==> config.mk <==
export PLATFORM = asap7
export DESIGN_NAME = regfile_writeback
export DESIGN_NICKNAME = d
export VERILOG_FILES = /design/src/rtl/regfile_writeback.sv
export SDC_FILE = /design/constraint.sdc
export NUM_CORES = 1
export LEC_CHECK = 0
export ABC_AREA = 1
export BUFFER_PORTS_ARGS = -buffer_cell BUFx4_ASAP7_75t_R
export CORE_ASPECT_RATIO = 0.6
export CORE_MARGIN = 1
export CORE_UTILIZATION = 53
export CORNER = BC
export DETAILED_ROUTE_END_ITERATION = 10
export PLACE_DENSITY = 0.87
export SLEW_MARGIN = 20
export SYNTH_ARGS = -nofsm -noshare
export SYNTH_HDL_FRONTEND = slang
export SYNTH_SLANG_ARGS = --single-unit
==> constraint.sdc <==
# times in ps, capacitances in fF
create_clock -name clk -period 260 [get_ports clk]
set_clock_uncertainty 20 [all_clocks]
set_input_delay 26 -clock clk [delete_from_list [all_inputs] [get_ports clk]]
set_output_delay 26 -clock clk [all_outputs]
set_load 1 [all_outputs]
==> src/rtl/regfile_writeback.sv <==
// Register-file write driver: in-order queue of ALU/load results, one write per cycle (commit 1 edge after accept); ready drops on full, ALU yields to load.
// Optional youngest-pending read forwarding is built only when WB_FWD_EN is defined.
module regfile_writeback #(
  parameter int DEPTH = 4,
  parameter int DW    = 16,
  parameter int AW    = 3
) (
  input  logic                       clk,
  input  logic                       rst_n,
  input  logic                       alu_valid,
  output logic                       alu_ready,
  input  logic [AW-1:0]              alu_rd,
  input  logic [DW-1:0]              alu_data,
  input  logic                       mem_valid,
  output logic                       mem_ready,
  input  logic [AW-1:0]              mem_rd,
  input  logic [DW-1:0]              mem_data,
  output logic                       write_en,
  output logic [AW-1:0]              wreg,
  output logic [DW-1:0]              writedata,
  input  logic [AW-1:0]              rega,
  input  logic [AW-1:0]              regb,
  output logic                       fwd1_hit,
  output logic [DW-1:0]              fwd1_data,
  output logic                       fwd2_hit,
  output logic [DW-1:0]              fwd2_data,
  output logic [$clog2(DEPTH+1)-1:0] count,
  output logic                       empty
);

  localparam int PW = $clog2(DEPTH);
  localparam int CW = $clog2(DEPTH+1);

  typedef struct packed {
    logic [AW-1:0] rd;
    logic [DW-1:0] data;
  } wb_entry_t;

  wb_entry_t     ent_q [DEPTH];
  wb_entry_t     ent_d [DEPTH];
  logic [PW-1:0] head_q, head_d;
  logic [PW-1:0] tail_q, tail_d;
  logic [CW-1:0] count_q, count_d;

  logic          push_mem, push_alu, pop;
  logic [PW-1:0] alu_slot;
  logic [CW:0]   occ_alu;

  // A pending load consumes a slot before the ALU is considered, so loads win when space is short.
  assign occ_alu   = {1'b0, count_q} + (CW+1)'(mem_valid);
  assign mem_ready = rst_n && (count_q < CW'(DEPTH));
  assign alu_ready = rst_n && (occ_alu < (CW+1)'(DEPTH));

  assign push_mem  = mem_valid && mem_ready;
  assign push_alu  = alu_valid && alu_ready;
  assign pop       = (count_q != '0);
  assign alu_slot  = tail_q + PW'(push_mem);

  always_comb begin
    ent_d   = ent_q;
    head_d  = head_q + PW'(pop);
    tail_d  = tail_q + PW'(push_mem) + PW'(push_alu);
    count_d = count_q + CW'(push_mem) + CW'(push_alu) - CW'(pop);
    if (push_mem) ent_d[tail_q]   = '{rd: mem_rd, data: mem_data};
    if (push_alu) ent_d[alu_slot] = '{rd: alu_rd, data: alu_data};
  end

  always_ff @(posedge clk or negedge rst_n) begin
    if (!rst_n) begin
      ent_q   <= '{default: '0};
      head_q  <= '0;
      tail_q  <= '0;
      count_q <= '0;
    end else begin
      ent_q   <= ent_d;
      head_q  <= head_d;
      tail_q  <= tail_d;
      count_q <= count_d;
    end
  end

  assign count     = count_q;
  assign empty     = (count_q == '0);
  assign write_en  = !empty;
  assign wreg      = write_en ? ent_q[head_q].rd   : '0;
  assign writedata = write_en ? ent_q[head_q].data : '0;

`ifdef WB_FWD_EN
  logic [PW-1:0] fwd_idx;

  // Scan oldest to youngest so the last match seen is the youngest pending value.
  always_comb begin
    fwd1_hit  = 1'b0;
    fwd1_data = '0;
    fwd2_hit  = 1'b0;
    fwd2_data = '0;
    fwd_idx   = '0;
    for (int i = 0; i < DEPTH; i++) begin
      fwd_idx = head_q + PW'(i);
      if (CW'(i) < count_q) begin
        if (ent_q[fwd_idx].rd == rega) begin
          fwd1_hit  = 1'b1;
          fwd1_data = ent_q[fwd_idx].data;
        end
        if (ent_q[fwd_idx].rd == regb) begin
          fwd2_hit  = 1'b1;
          fwd2_data = ent_q[fwd_idx].data;
        end
      end
    end
  end
`else
  logic unused_fwd_addr;

  assign unused_fwd_addr = ^{rega, regb};
  assign fwd1_hit  = 1'b0;
  assign fwd1_data = '0;
  assign fwd2_hit  = 1'b0;
  assign fwd2_data = '0;
`endif

endmodule

==> results of run 1 <==
[cell usage after synthesis]
master	instances	area, um^2
AOI21x1	60	7.00
BUFx6f	12	1.75
NAND2x1	118	10.3
BUFx4f	1	0.117
AO21x1	76	6.65
OA21x2	38	3.88
NOR2x1	5	0.437
BUFx3	2	0.175
NAND3x2	1	0.292
BUFx2	87	6.34
AND3x1	3	0.262
TIELOx1	1	0.0437
DFFASRHQNx1	83	31.5
NOR2x2	2	0.292
OAI21x1	41	4.78
FAx1	4	0.816
OR4x1	76	7.76
INVx2	2	0.117
AND2x2	38	3.32
MAJx2	1	0.131
TIEHIx1	1	0.0437
BUFx12f	3	0.787
NAND3x1	40	6.42
NAND2x2	3	0.437
INVx1	91	3.98
XOR2x2	6	0.962
[final timing paths]
check                               start        end  slack [ps]  cells after the start
worst max-delay path             count[2]  ent_q[23]          -5                      8
worst min-delay path            alu_valid  tail_q[1]           3                      5
worst max register to register   count[2]  ent_q[23]          -5                      8
worst min register to register  ent_q[18]  ent_q[18]          28                      2
max in group asynchronous           rst_n  ent_q[73]         139                      5
min in group asynchronous           rst_n   count[0]          10                      5
[cell type report]
| cell class | count | area [um^2] | area share |
|---|---|---|---|
| Timing Repair Buffer | 159 | 15.8 | 0.138 |
| Inverter | 93 | 4.13 | 0.0359 |
| Clock inverter | 2 | 0.160 | 0.00140 |
| Sequential cell | 83 | 31.5 | 0.274 |
| Clock buffer | 13 | 1.85 | 0.0161 |
| Tie cell | 117 | 5.12 | 0.0445 |
| Tap cell | 76 | 2.22 | 0.0193 |
| Multi-Input combinational cell | 512 | 54.2 | 0.471 |
[critical path, stage by stage, from the launching register on]
cell and delay, ps:
DFFASRHQNx1 57, NAND3x2 23, BUFx12f 19, XOR2x2 29
NOR2x2 13, BUFx10 24, NAND3x1 22, NAND2x1 11
NAND2x1 9
[stage by stage]
step	utilization	std cells	setup TNS, ps	hold WS (ps)
6_report	0.638	1055	-22.0	2.75
5_1_grt	0.638	1055	-15.9	3.57
4_1_cts	0.634	1052	0	2.60
3_5_place_dp	0.603	992	0	12.1
3_3_place_gp	0.603	992	0	12.0
2_1_floorplan	-	910	-266	-10.9
[metal layers]
metal	part of all wire	vias up
M6	0.0012	0
M2	0.30	4194
M1	-	2831
M4	0.20	121
M7	0	-
M5	0.028	3
M3	0.47	948
[state kept, by name, summed over array words and instances, names as in the netlist]
name / count
count: 3
ent_q: 76
head_q: 2
tail_q: 2
[repair_timing]
action	in CTS	in global routing
resized for setup	6	13
pin swaps	0	4
cloned	0	0
endpoints found under the setup margin	23	57
hold endpoints to repair	126	0
setup buffers	2	3
hold buffers	43	0
[cell families after synthesis]
kind of cell,after synthesis,synth area share
xor gates and xnor gates,6,0.00976
other,2,0.000887
and+or+nand+nor,286,0.300
buffers and inverters,198,0.135
adders and majority gates,5,0.00961
DFF,83,0.319
AOI/OAI and AO/OA,215,0.226
[power groups by stage]
stage | Clock (mW) | Combinational (mW) | Sequential, mW
2_1_floorplan | 0 | 2.07 | 1.02
6_report | 0.364 | 2.62 | 1.03
4_1_cts | 0.362 | 2.57 | 1.02
3_5_place_dp | 0 | 2.52 | 1.04
5_1_grt | 0.374 | 2.71 | 1.04
3_3_place_gp | 0 | 2.49 | 1.03
==> PnR_summary.wiki, run 1 <==
{| class="wikitable"
! Metric !! Value
|-
| Outcome || complete, but fails checks
|-
| Placed instance area || approximately 110 um^2
|-
| Proportion of power drawn by flip-flops and latches || 0.256
|-
| Routability-driven placement congestion ratio || roughly 0.57
|-
| Half-perimeter wire length after placement || ~1600 um
|-
| Number of iterations in the first detailed-routing pass || 4
|-
| Std-Cell Core Area || between 150 and 200 um^2
|-
| Via count of the first global-routing pass || 7274
|-
| Ratio of final minimum period to clock period || 1.02
|-
| Register clock-pin slew on the reported worst setup and hold paths || between 20 and 25 ps
|-
| Global-route total usage across every layer || 0.123
|-
| Diode count || 0
|-
| Static Leakage || about 64 nW
|-
| Wl on M2 || around 770 um
|-
| Routed Wire Length || about 2500 um
|-
| Total standard cell area after synthesis || about 99 um^2
|-
| Maximum buffer depth of the clock tree || 2
|-
| Average routed wire per standard cell || ~2.4 um
|-
| Setup repair after global routing missed its margin || yes
|-
| Endpoint type of the worst setup path || flop
|-
| Fraction of layout cells with a size suffix above 1 || 0.278
|-
| Detailed Route Iter0 Violations || around 200
|-
| Power per cell area || 34900 mW/mm^2
|-
| Routed Antenna Nets || 0
|-
| M3 track demand over resource in global routing || 0.236
|-
| Pin count of the biggest net entering global routing || 81
|-
| Proportion of total power due to net switching || 0.441
|-
| Area grow syn2layout || 16.6%
|-
| Worst slack at placement || between 2 and 2.5 ps
|-
| Failing checks || negative setup slack
|-
| Required time of the critical path || between 200 and 300 ps
|-
| Synth Instances || 795
|-
| Portion of the post-synthesis area used by sequential elements || 0.319
|-
| Most frequent standard cell in the layout excluding fill and tap cells || NAND2x1
|-
| Clock tree root driver cell || BUFx4
|-
| Global routing M4 resource utilization || 0.0452
|-
| H-tree depth || 3
|-
| Kind of path behind the tightest hold check || in -> reg
|-
| DR WL M3 || 1170 um
|-
| Total count of max-transition violations in the final report || 0
|-
| GR Overflow Total || 0
|-
| Warning count from the yosys run || 1
|-
| Count of state elements after synthesis || between 80 and 90
|-
| Layer carrying the most global-route usage || M2
|-
| Global-route track usage on M2 || 0.300
|-
| Clock buffer count from CTS || 9
|-
| Critical path peak fanout || 23
|-
| Number of primary I/O pins || 108
|-
| Max capacitance violation total || 0
|-
| Port Buffers || 67
|-
| DR WL M4 || about 500 um
|-
| Peak supply drop || approximately 12 mV
|-
| Wire length of the first global-routing pass || 3870 um
|-
| Number of distinct library cells after synthesis || 26
|-
| Worst setup path category || reg -> reg
|-
| Top library cells by usage in the layout, fill and taps aside || 116 x NAND2x1, 89 x INVx1, 83 x DFFASRHQNx1, 83 x TIEHIx1, 77 x BUFx4
|-
| Final-report setup violation count || 8
|-
| Site row count || 38
|-
| Clock network fraction of total power || 0.091
|-
| Overall die width || between 15 and 20 um
|-
| Final Instance Area || 115 um^2
|-
| Average via count per standard cell || 7.67
|-
| Min Tclk post-route || about 260 ps
|-
| Fill cells || between 800 and 900
|-
| Layout Nets || 1027
|-
| Sort of element at the start of the critical path || flop
|-
| Area enclosed by the die boundary || 246 um^2
|-
| Routed vias || 8097
|-
| Smallest setup slack after layout || -4.76 ps
|-
| Net Sw Power || about 1.8 mW
|-
| TritonCTS sink count || between 80 and 90
|-
| Measured slew at the worst slew-check pin || 182 ps
|-
| Vertical extent of the die || 12.6 um
|-
| Drt drc || 0
|-
| Pwr Total || ~4 mW
|-
| Part of the total power dissipated in combinational logic || 0.653
|-
| Clock latency at the later pin of the worst-skew pair || 50 ps
|-
| Internal Dissipation || roughly 2.2 mW
|-
| Starting density of the core || 0.547
|-
| Worst slew slack as a fraction of its limit || 0.432
|-
| Data arrival time at the worst-slack endpoint || around 280 ps
|-
| CTS tree || done
|-
| Final hold violation count || 0
|-
| Average cell area after synthesis || 0.124 um^2
|-
| Maximum clock rate || roughly 3800 MHz
|}
(Power assumes the default switching activity.)
==> run 2, diff against run 1 <==
--- a/config.mk
+++ b/config.mk
@@ -12,7 +12,7 @@
 export CORE_UTILIZATION = 53
 export CORNER = BC
 export DETAILED_ROUTE_END_ITERATION = 10
-export PLACE_DENSITY = 0.87
+export PLACE_DENSITY_LB_ADDON = 0.2
 export SLEW_MARGIN = 20
 export SYNTH_ARGS = -nofsm -noshare
 export SYNTH_HDL_FRONTEND = slang
==> PnR_summary.wiki, run 2 (synthesis results as in run 1) <==
{| class="wikitable"
! Metric !! Value
|-
| Smallest setup slack after layout || -2.95 ps
|-
| Area enclosed by the die boundary || around 250 um^2
|-
| Data arrival time at the worst-slack endpoint || ~280 ps
|-
| Average routed wire per standard cell || ~2.6 um
|-
| Kind of path behind the tightest hold check || in -> async
|-
| Worst slew slack as a fraction of its limit || 0.470
|-
| Maximum clock rate || 3800 MHz
|-
| Average via count per standard cell || roughly 7.5
|-
| Peak supply drop || 10.5 mV
|-
| Core Util, Final || 0.654
|-
| Ratio of final minimum period to clock period || 1.01
|-
| CTS tree || done
|-
| Half-perimeter wire length after placement || between 1500 and 2000 um
|-
| Global-route total usage across every layer || 0.127
|-
| Static Leakage || 66.4 nW
|-
| Measured slew at the worst slew-check pin || ~170 ps
|-
| Layout Nets || 1043
|-
| Final Instance Area || 118 um^2
|-
| Starting density of the core || 0.547
|-
| Cells traversed along the worst timing path || BUFx3 -> NAND2x2 -> AOI21x1 -> NAND2x2 -> BUFx3 -> BUFx3 -> OR4x1 -> AOI21x1
|-
| Std-Cell Core Area || roughly 180 um^2
|-
| Final-report setup violation count || 18
|-
| Routability-driven placement congestion ratio || ~0.56
|-
| Reg with most FFs || ent_q
|-
| Routed vias || between 8000 and 9000
|-
| Critical path peak fanout || 38
|-
| Total count of max-transition violations in the final report || 0
|-
| Vertical extent of the die || 12.6 um
|-
| Library cell contributing the largest single delay on the critical path || DFFASRHQNx1
|-
| Required time of the critical path || 277 ps
|-
| Outcome || complete, but fails checks
|-
| Stages on worst setup path || 8
|-
| Drt drc || 0
|-
| Power per cell area || ~36000 mW/mm^2
|-
| Detailed Route Iter0 Violations || 239
|-
| Top cell family by delay on the critical path || buffers and inverters
|-
| Crit Reg-Reg Endpoint || ent_q[40]
|-
| Largest register FFs || 76
|-
| Destination of the critical timing path || ent_q[40]
|-
| Sort of element at the start of the critical path || flop
|-
| Area grow syn2layout || 19.5%
|-
| Port Buffers || 67
|-
| GR Overflow Total || 0
|-
| Setup repair after global routing missed its margin || yes
|-
| Top library cells by usage in the layout, fill and taps aside || 116 x NAND2x1, 87 x INVx1, 83 x DFFASRHQNx1, 83 x TIEHIx1
|-
| Register-to-Register Path Depth || 8
|-
| TritonCTS sink count || a little over 80
|-
| Max capacitance violation total || 0
|-
| Final hold violation count || 4
|-
| Endpoint type of the worst setup path || flop
|-
| Total buffers and inverters traversed by the critical path || 3
|-
| Number of primary I/O pins || 108
|-
| Worst reg2reg startpoint || count[2]
|-
| Pin count of the biggest net entering global routing || 73
|-
| Worst setup path startpoint || count[2]
|-
| Fraction of layout cells with a size suffix above 1 || 0.291
|-
| Setup slack, reg-to-reg || -3 ps
|-
| Final setup TNS || -31.8 ps
|-
| Worst Hold Slack || -4.16 ps
|-
| Maximum buffer depth of the clock tree || 2
|-
| Maximum cell stage delay along the critical path || ~53 ps
|-
| Routed Antenna Nets || 0
|-
| Failing checks || negative hold slack, negative setup slack
|-
| Clock tree root driver cell || BUFx4
|-
| Register clock-pin slew on the reported worst setup and hold paths || roughly 19 ps
|-
| Number of iterations in the first detailed-routing pass || 4
|-
| Most frequent standard cell in the layout excluding fill and tap cells || NAND2x1
|-
| Via count of the first global-routing pass || 7295
|-
| Clock latency at the later pin of the worst-skew pair || between 40 and 50 ps
|-
| Routed Wire Length || between 2000 and 3000 um
|-
| Wire length of the first global-routing pass || slightly below 4000 um
|-
| Placed instance area || 109 um^2
|-
| Site row count || 38
|-
| Worst setup path category || reg -> reg
|-
| Dominant cell type by count on the critical path || BUFx3
|-
| Clock buffer count from CTS || 9
|-
| Min Tclk post-route || 263 ps
|-
| H-tree depth || 3
|-
| Diode count || 0
|-
| Overall die width || around 20 um
|}
## run 2: report_power, final
part           internal [mW]  switching [mW]  total, mW  leakage (nW)
Clock                  0.166           0.176      0.342          1.52
Combinational           1.29            1.52       2.81          55.1
Sequential             0.870           0.160       1.03          9.79
## run 2: timing repair
| action | 4_1_cts | 5_1_grt |
|---|---|---|
| gates resized for setup | 8 | 52 |
| pin swaps | 1 | 26 |
| hold buffers | 43 | 0 |
| endpoints found under the hold margin | 161 | 0 |
| setup endpoints to repair | 50 | 63 |
| setup buffers | 4 | 10 |
| cloned | 0 | 9 |
## run 2: through the flow
stage | worst slack (ps) | std cells | power (mW) | hold slack [ps]
final | -2.95 | 1071 | 4.18 | -4.16
after global routing | -7.10 | 1071 | 4.30 | 2.24
after CTS | -0.530 | 1052 | 3.96 | 1.92
after detailed placement | -11.1 | 990 | 3.58 | 27.8
after global placement | -4.97 | 990 | 3.55 | 27.4
after floorplan | -12.8 | 910 | 3.09 | -10.9
## run 2: how the worst min path moves through the flow
stage	slack (ps)	start	to	depth (start not counted)
final	-4	rst_n	count[2]	4
after global routing	2	rst_n	count[2]	4
after floorplan	-11	rst_n	count[0]	0
after global placement	27	ent_q[49]	ent_q[49]	2
after detailed placement	28	ent_q[5]	ent_q[5]	2
after CTS	2	mem_data[0]	ent_q[0]	5
## run 2: metal layers
layer / GRT usage / wire length [um]
M6: 0 / 0
M3: 0.237 / 1250
M7: 0 / 0
M4: 0.0520 / 545
M5: 0.0254 / 69
M2: 0.309 / 864
## run 2: worst min-delay path: stages
cell and delay [ps]:
BUFx2 10, BUFx4 19, BUFx2 15, BUFx6f 23
## run 2: final cells by class
type                    instances  area [um^2]
repair buffers                175         18.7
inverters                      93         4.18
clock inverters                 3        0.219
multi-input cells             512         54.2
well taps                      76         2.22
tie cells                     117         5.12
flip-flops and latches         83         31.5
clock buffers                  12         1.62
fillers                       972         62.3
==> run 3, diff against run 2 <==
--- a/config.mk
+++ b/config.mk
@@ -9,10 +9,11 @@
 export BUFFER_PORTS_ARGS = -buffer_cell BUFx4_ASAP7_75t_R
 export CORE_ASPECT_RATIO = 0.6
 export CORE_MARGIN = 1
-export CORE_UTILIZATION = 53
+export CORE_UTILIZATION = 40
 export CORNER = BC
 export DETAILED_ROUTE_END_ITERATION = 10
-export PLACE_DENSITY_LB_ADDON = 0.2
+export PLACE_DENSITY = 0.6
+export SETUP_SLACK_MARGIN = 50.0
 export SLEW_MARGIN = 20
 export SYNTH_ARGS = -nofsm -noshare
 export SYNTH_HDL_FRONTEND = slang
==> PnR_summary.wiki, run 3 (synthesis results as in run 1) <==
{| class="wikitable"
! Metric !! Value
|-
| Static Leakage || 79.2 nW
|-
| Number of primary I/O pins || between 100 and 150
|-
| Outcome || complete, but fails checks
|-
| Routed vias || roughly 8300
|-
| Ratio of final minimum period to clock period || 1.01
|-
| Layout Nets || 1081
|-
| Net Sw Power || 2.05 mW
|-
| Maximum buffer depth of the clock tree || 2
|-
| Maximum cell stage delay along the critical path || 56 ps
|-
| Area enclosed by the die boundary || 315 um^2
|-
| Diode count || 0
|-
| Largest register FFs || 76
|-
| Via count of the first global-routing pass || 7206
|-
| Overall die width || roughly 22 um
|-
| Pwr Total || 4.61 mW
|-
| Clock tree root driver cell || BUFx4
|-
| H-tree depth || 3
|-
| Proportion of total power due to net switching || 0.445
|-
| Routed Wire Length || ~3000 um
|-
| Wire length of the first global-routing pass || 4380 um
|-
| Worst slew slack as a fraction of its limit || 0.472
|-
| Starting density of the core || 0.411
|-
| Clock network fraction of total power || 0.070
|-
| Kind of path behind the tightest hold check || in -> reg
|-
| Std-Cell Core Area || about 240 um^2
|-
| Average routed wire per standard cell || ~2.7 um
|-
| Register clock-pin slew on the reported worst setup and hold paths || a little under 20 ps
|-
| Number of instances in the placed design || between 1000 and 1500
|-
| Site row count || 44
|-
| Area grow syn2layout || 31.7%
|-
| Routability-driven placement congestion ratio || roughly 0.58
|-
| Global-route total usage across every layer || 0.116
|-
| Clock buffer count from CTS || 9
|-
| Final setup TNS || -2.13 ps
|-
| Total count of max-transition violations in the final report || 0
|-
| Sort of element at the start of the critical path || flop
|-
| Most frequent standard cell in the layout excluding fill and tap cells || NAND2x1
|-
| Routed Antenna Nets || 0
|-
| Endpoint type of the worst setup path || output pin
|-
| Number of standard cells in the layout, taps in and fillers out || 1122
|-
| Maximum clock rate || 3810 MHz
|-
| Final hold violation count || 0
|-
| TritonCTS sink count || a little over 80
|-
| Smallest setup slack after layout || -2.13 ps
|-
| Drt drc || 0
|-
| Cells traversed along the worst timing path || BUFx6f -> BUFx12f -> AO21x1 -> AO21x1 -> AOI21x1 -> BUFx4f
|-
| Measured slew at the worst slew-check pin || approximately 170 ps
|-
| Internal Dissipation || around 2.6 mW
|-
| Half-perimeter wire length after placement || between 1500 and 2000 um
|-
| Port Buffers || 67
|-
| Failing checks || negative setup slack
|-
| Pin count of the biggest net entering global routing || 50
|-
| Number of iterations in the first detailed-routing pass || 5
|-
| Vertical extent of the die || 14.2 um
|-
| Fill cells || between 1000 and 1500
|-
| Core Util, Final || 0.541
|-
| Critical path peak fanout || 7
|-
| Power per cell area || 35500 mW/mm^2
|-
| Worst setup path category || reg -> out
|-
| Final-report setup violation count || 1
|-
| Average via count per standard cell || 7.43
|-
| Dominant cell type by count on the critical path || AO21x1
|-
| Top library cells by usage in the layout, fill and taps aside || 94 x NAND2x1, 84 x INVx1, 83 x DFFASRHQNx1, 83 x TIEHIx1
|-
| CTS tree || done
|-
| Max capacitance violation total || 0
|-
| Library cell contributing the largest single delay on the critical path || DFFASRHQNx1
|-
| Part of the total power dissipated in combinational logic || 0.707
|-
| Min Tclk post-route || roughly 260 ps
|-
| Clock latency at the later pin of the worst-skew pair || approximately 50 ps
|-
| GR Overflow Total || 0
|-
| Required time of the critical path || 214 ps
|-
| Reg with most FFs || ent_q
|-
| Worst slack at placement || 6.15 ps
|-
| Peak supply drop || 10.6 mV
|-
| Fraction of layout cells with a size suffix above 1 || 0.372
|-
| Proportion of power drawn by flip-flops and latches || 0.223
|-
| Detailed Route Iter0 Violations || 149
|-
| Data arrival time at the worst-slack endpoint || approximately 220 ps
|-
| Setup repair after global routing missed its margin || yes
|}
==> run 3: cell count changes in the layout (fill, tap and decap cells not counted), sizes merged <==
cell,previous run,this run
BUF,187,225
NOR2,7,8
==> run 3: final timing paths <==
path | start | endpoint | slack (ps) | cells after the start
worst max register to register | count[2] | ent_q[58] | 7 | 11
min in group asynchronous | rst_n | ent_q[25] | 5 | 4
worst max-delay path | head_q[0] | writedata[2] | -2 | 6
worst min-delay path | alu_data[14] | ent_q[71] | 2 | 5
worst min register to register | ent_q[48] | ent_q[48] | 28 | 2
max in group asynchronous | rst_n | ent_q[36] | 159 | 4
==> run 3: critical path: cells and delay by family (launching register included) <==
kind / cells / cell delay (ps)
compound gates: 3 / 50
buf+inv: 3 / 52
flops: 1 / 56
==> run 3: power groups by stage <==
stage	Combinational, mW	Sequential [mW]	Clock (mW)
after floorplan	2.16	1.02	0
after global routing	3.38	1.04	0.338
after detailed placement	2.58	1.04	0
final	3.26	1.03	0.322
after CTS	3.09	1.03	0.322
after global placement	2.58	1.04	0
==> run 3: stage by stage <==
stage,hold slack (ps),cell area [um^2]
final,2.42,130
after global routing,0.389,130
after CTS,0.173,127
after detailed placement,27.7,111
after global placement,27.6,111
after floorplan,-10.9,107
==> run 3: cell type report <==
cell class / count / area, um^2 / share of cell area
Inverter: 93 / 4.24 / 0.0327
Tie cell: 117 / 5.12 / 0.0394
Sequential cell: 83 / 31.5 / 0.242
Clock buffer: 13 / 1.47 / 0.0113
Timing Repair Buffer: 212 / 25.1 / 0.193
Clock inverter: 3 / 0.248 / 0.00191
Tap cell: 88 / 2.57 / 0.0198
Multi-Input combinational cell: 513 / 59.6 / 0.459
==> run 3: what timing repair did <==
item / CTS / global route
hold buffers: 39 / 1
setup buffers: 28 / 4
hold endpoints to repair: 132 / 2
gates resized for setup: 145 / 37
gates cloned: 20 / 4
setup endpoints to repair: 102 / 103
pin swaps: 81 / 55
==> run 3: metal layers <==
metal	part of all wire	vias to the layer above	global-route usage	wire, um
M1	-	2918	-	-
M5	0.025	0	0.0215	74
M6	0	0	0	0
M2	0.42	4624	0.306	1250
M7	0	-	0	0
M3	0.42	702	0.199	1260
M4	0.14	90	0.0399	419
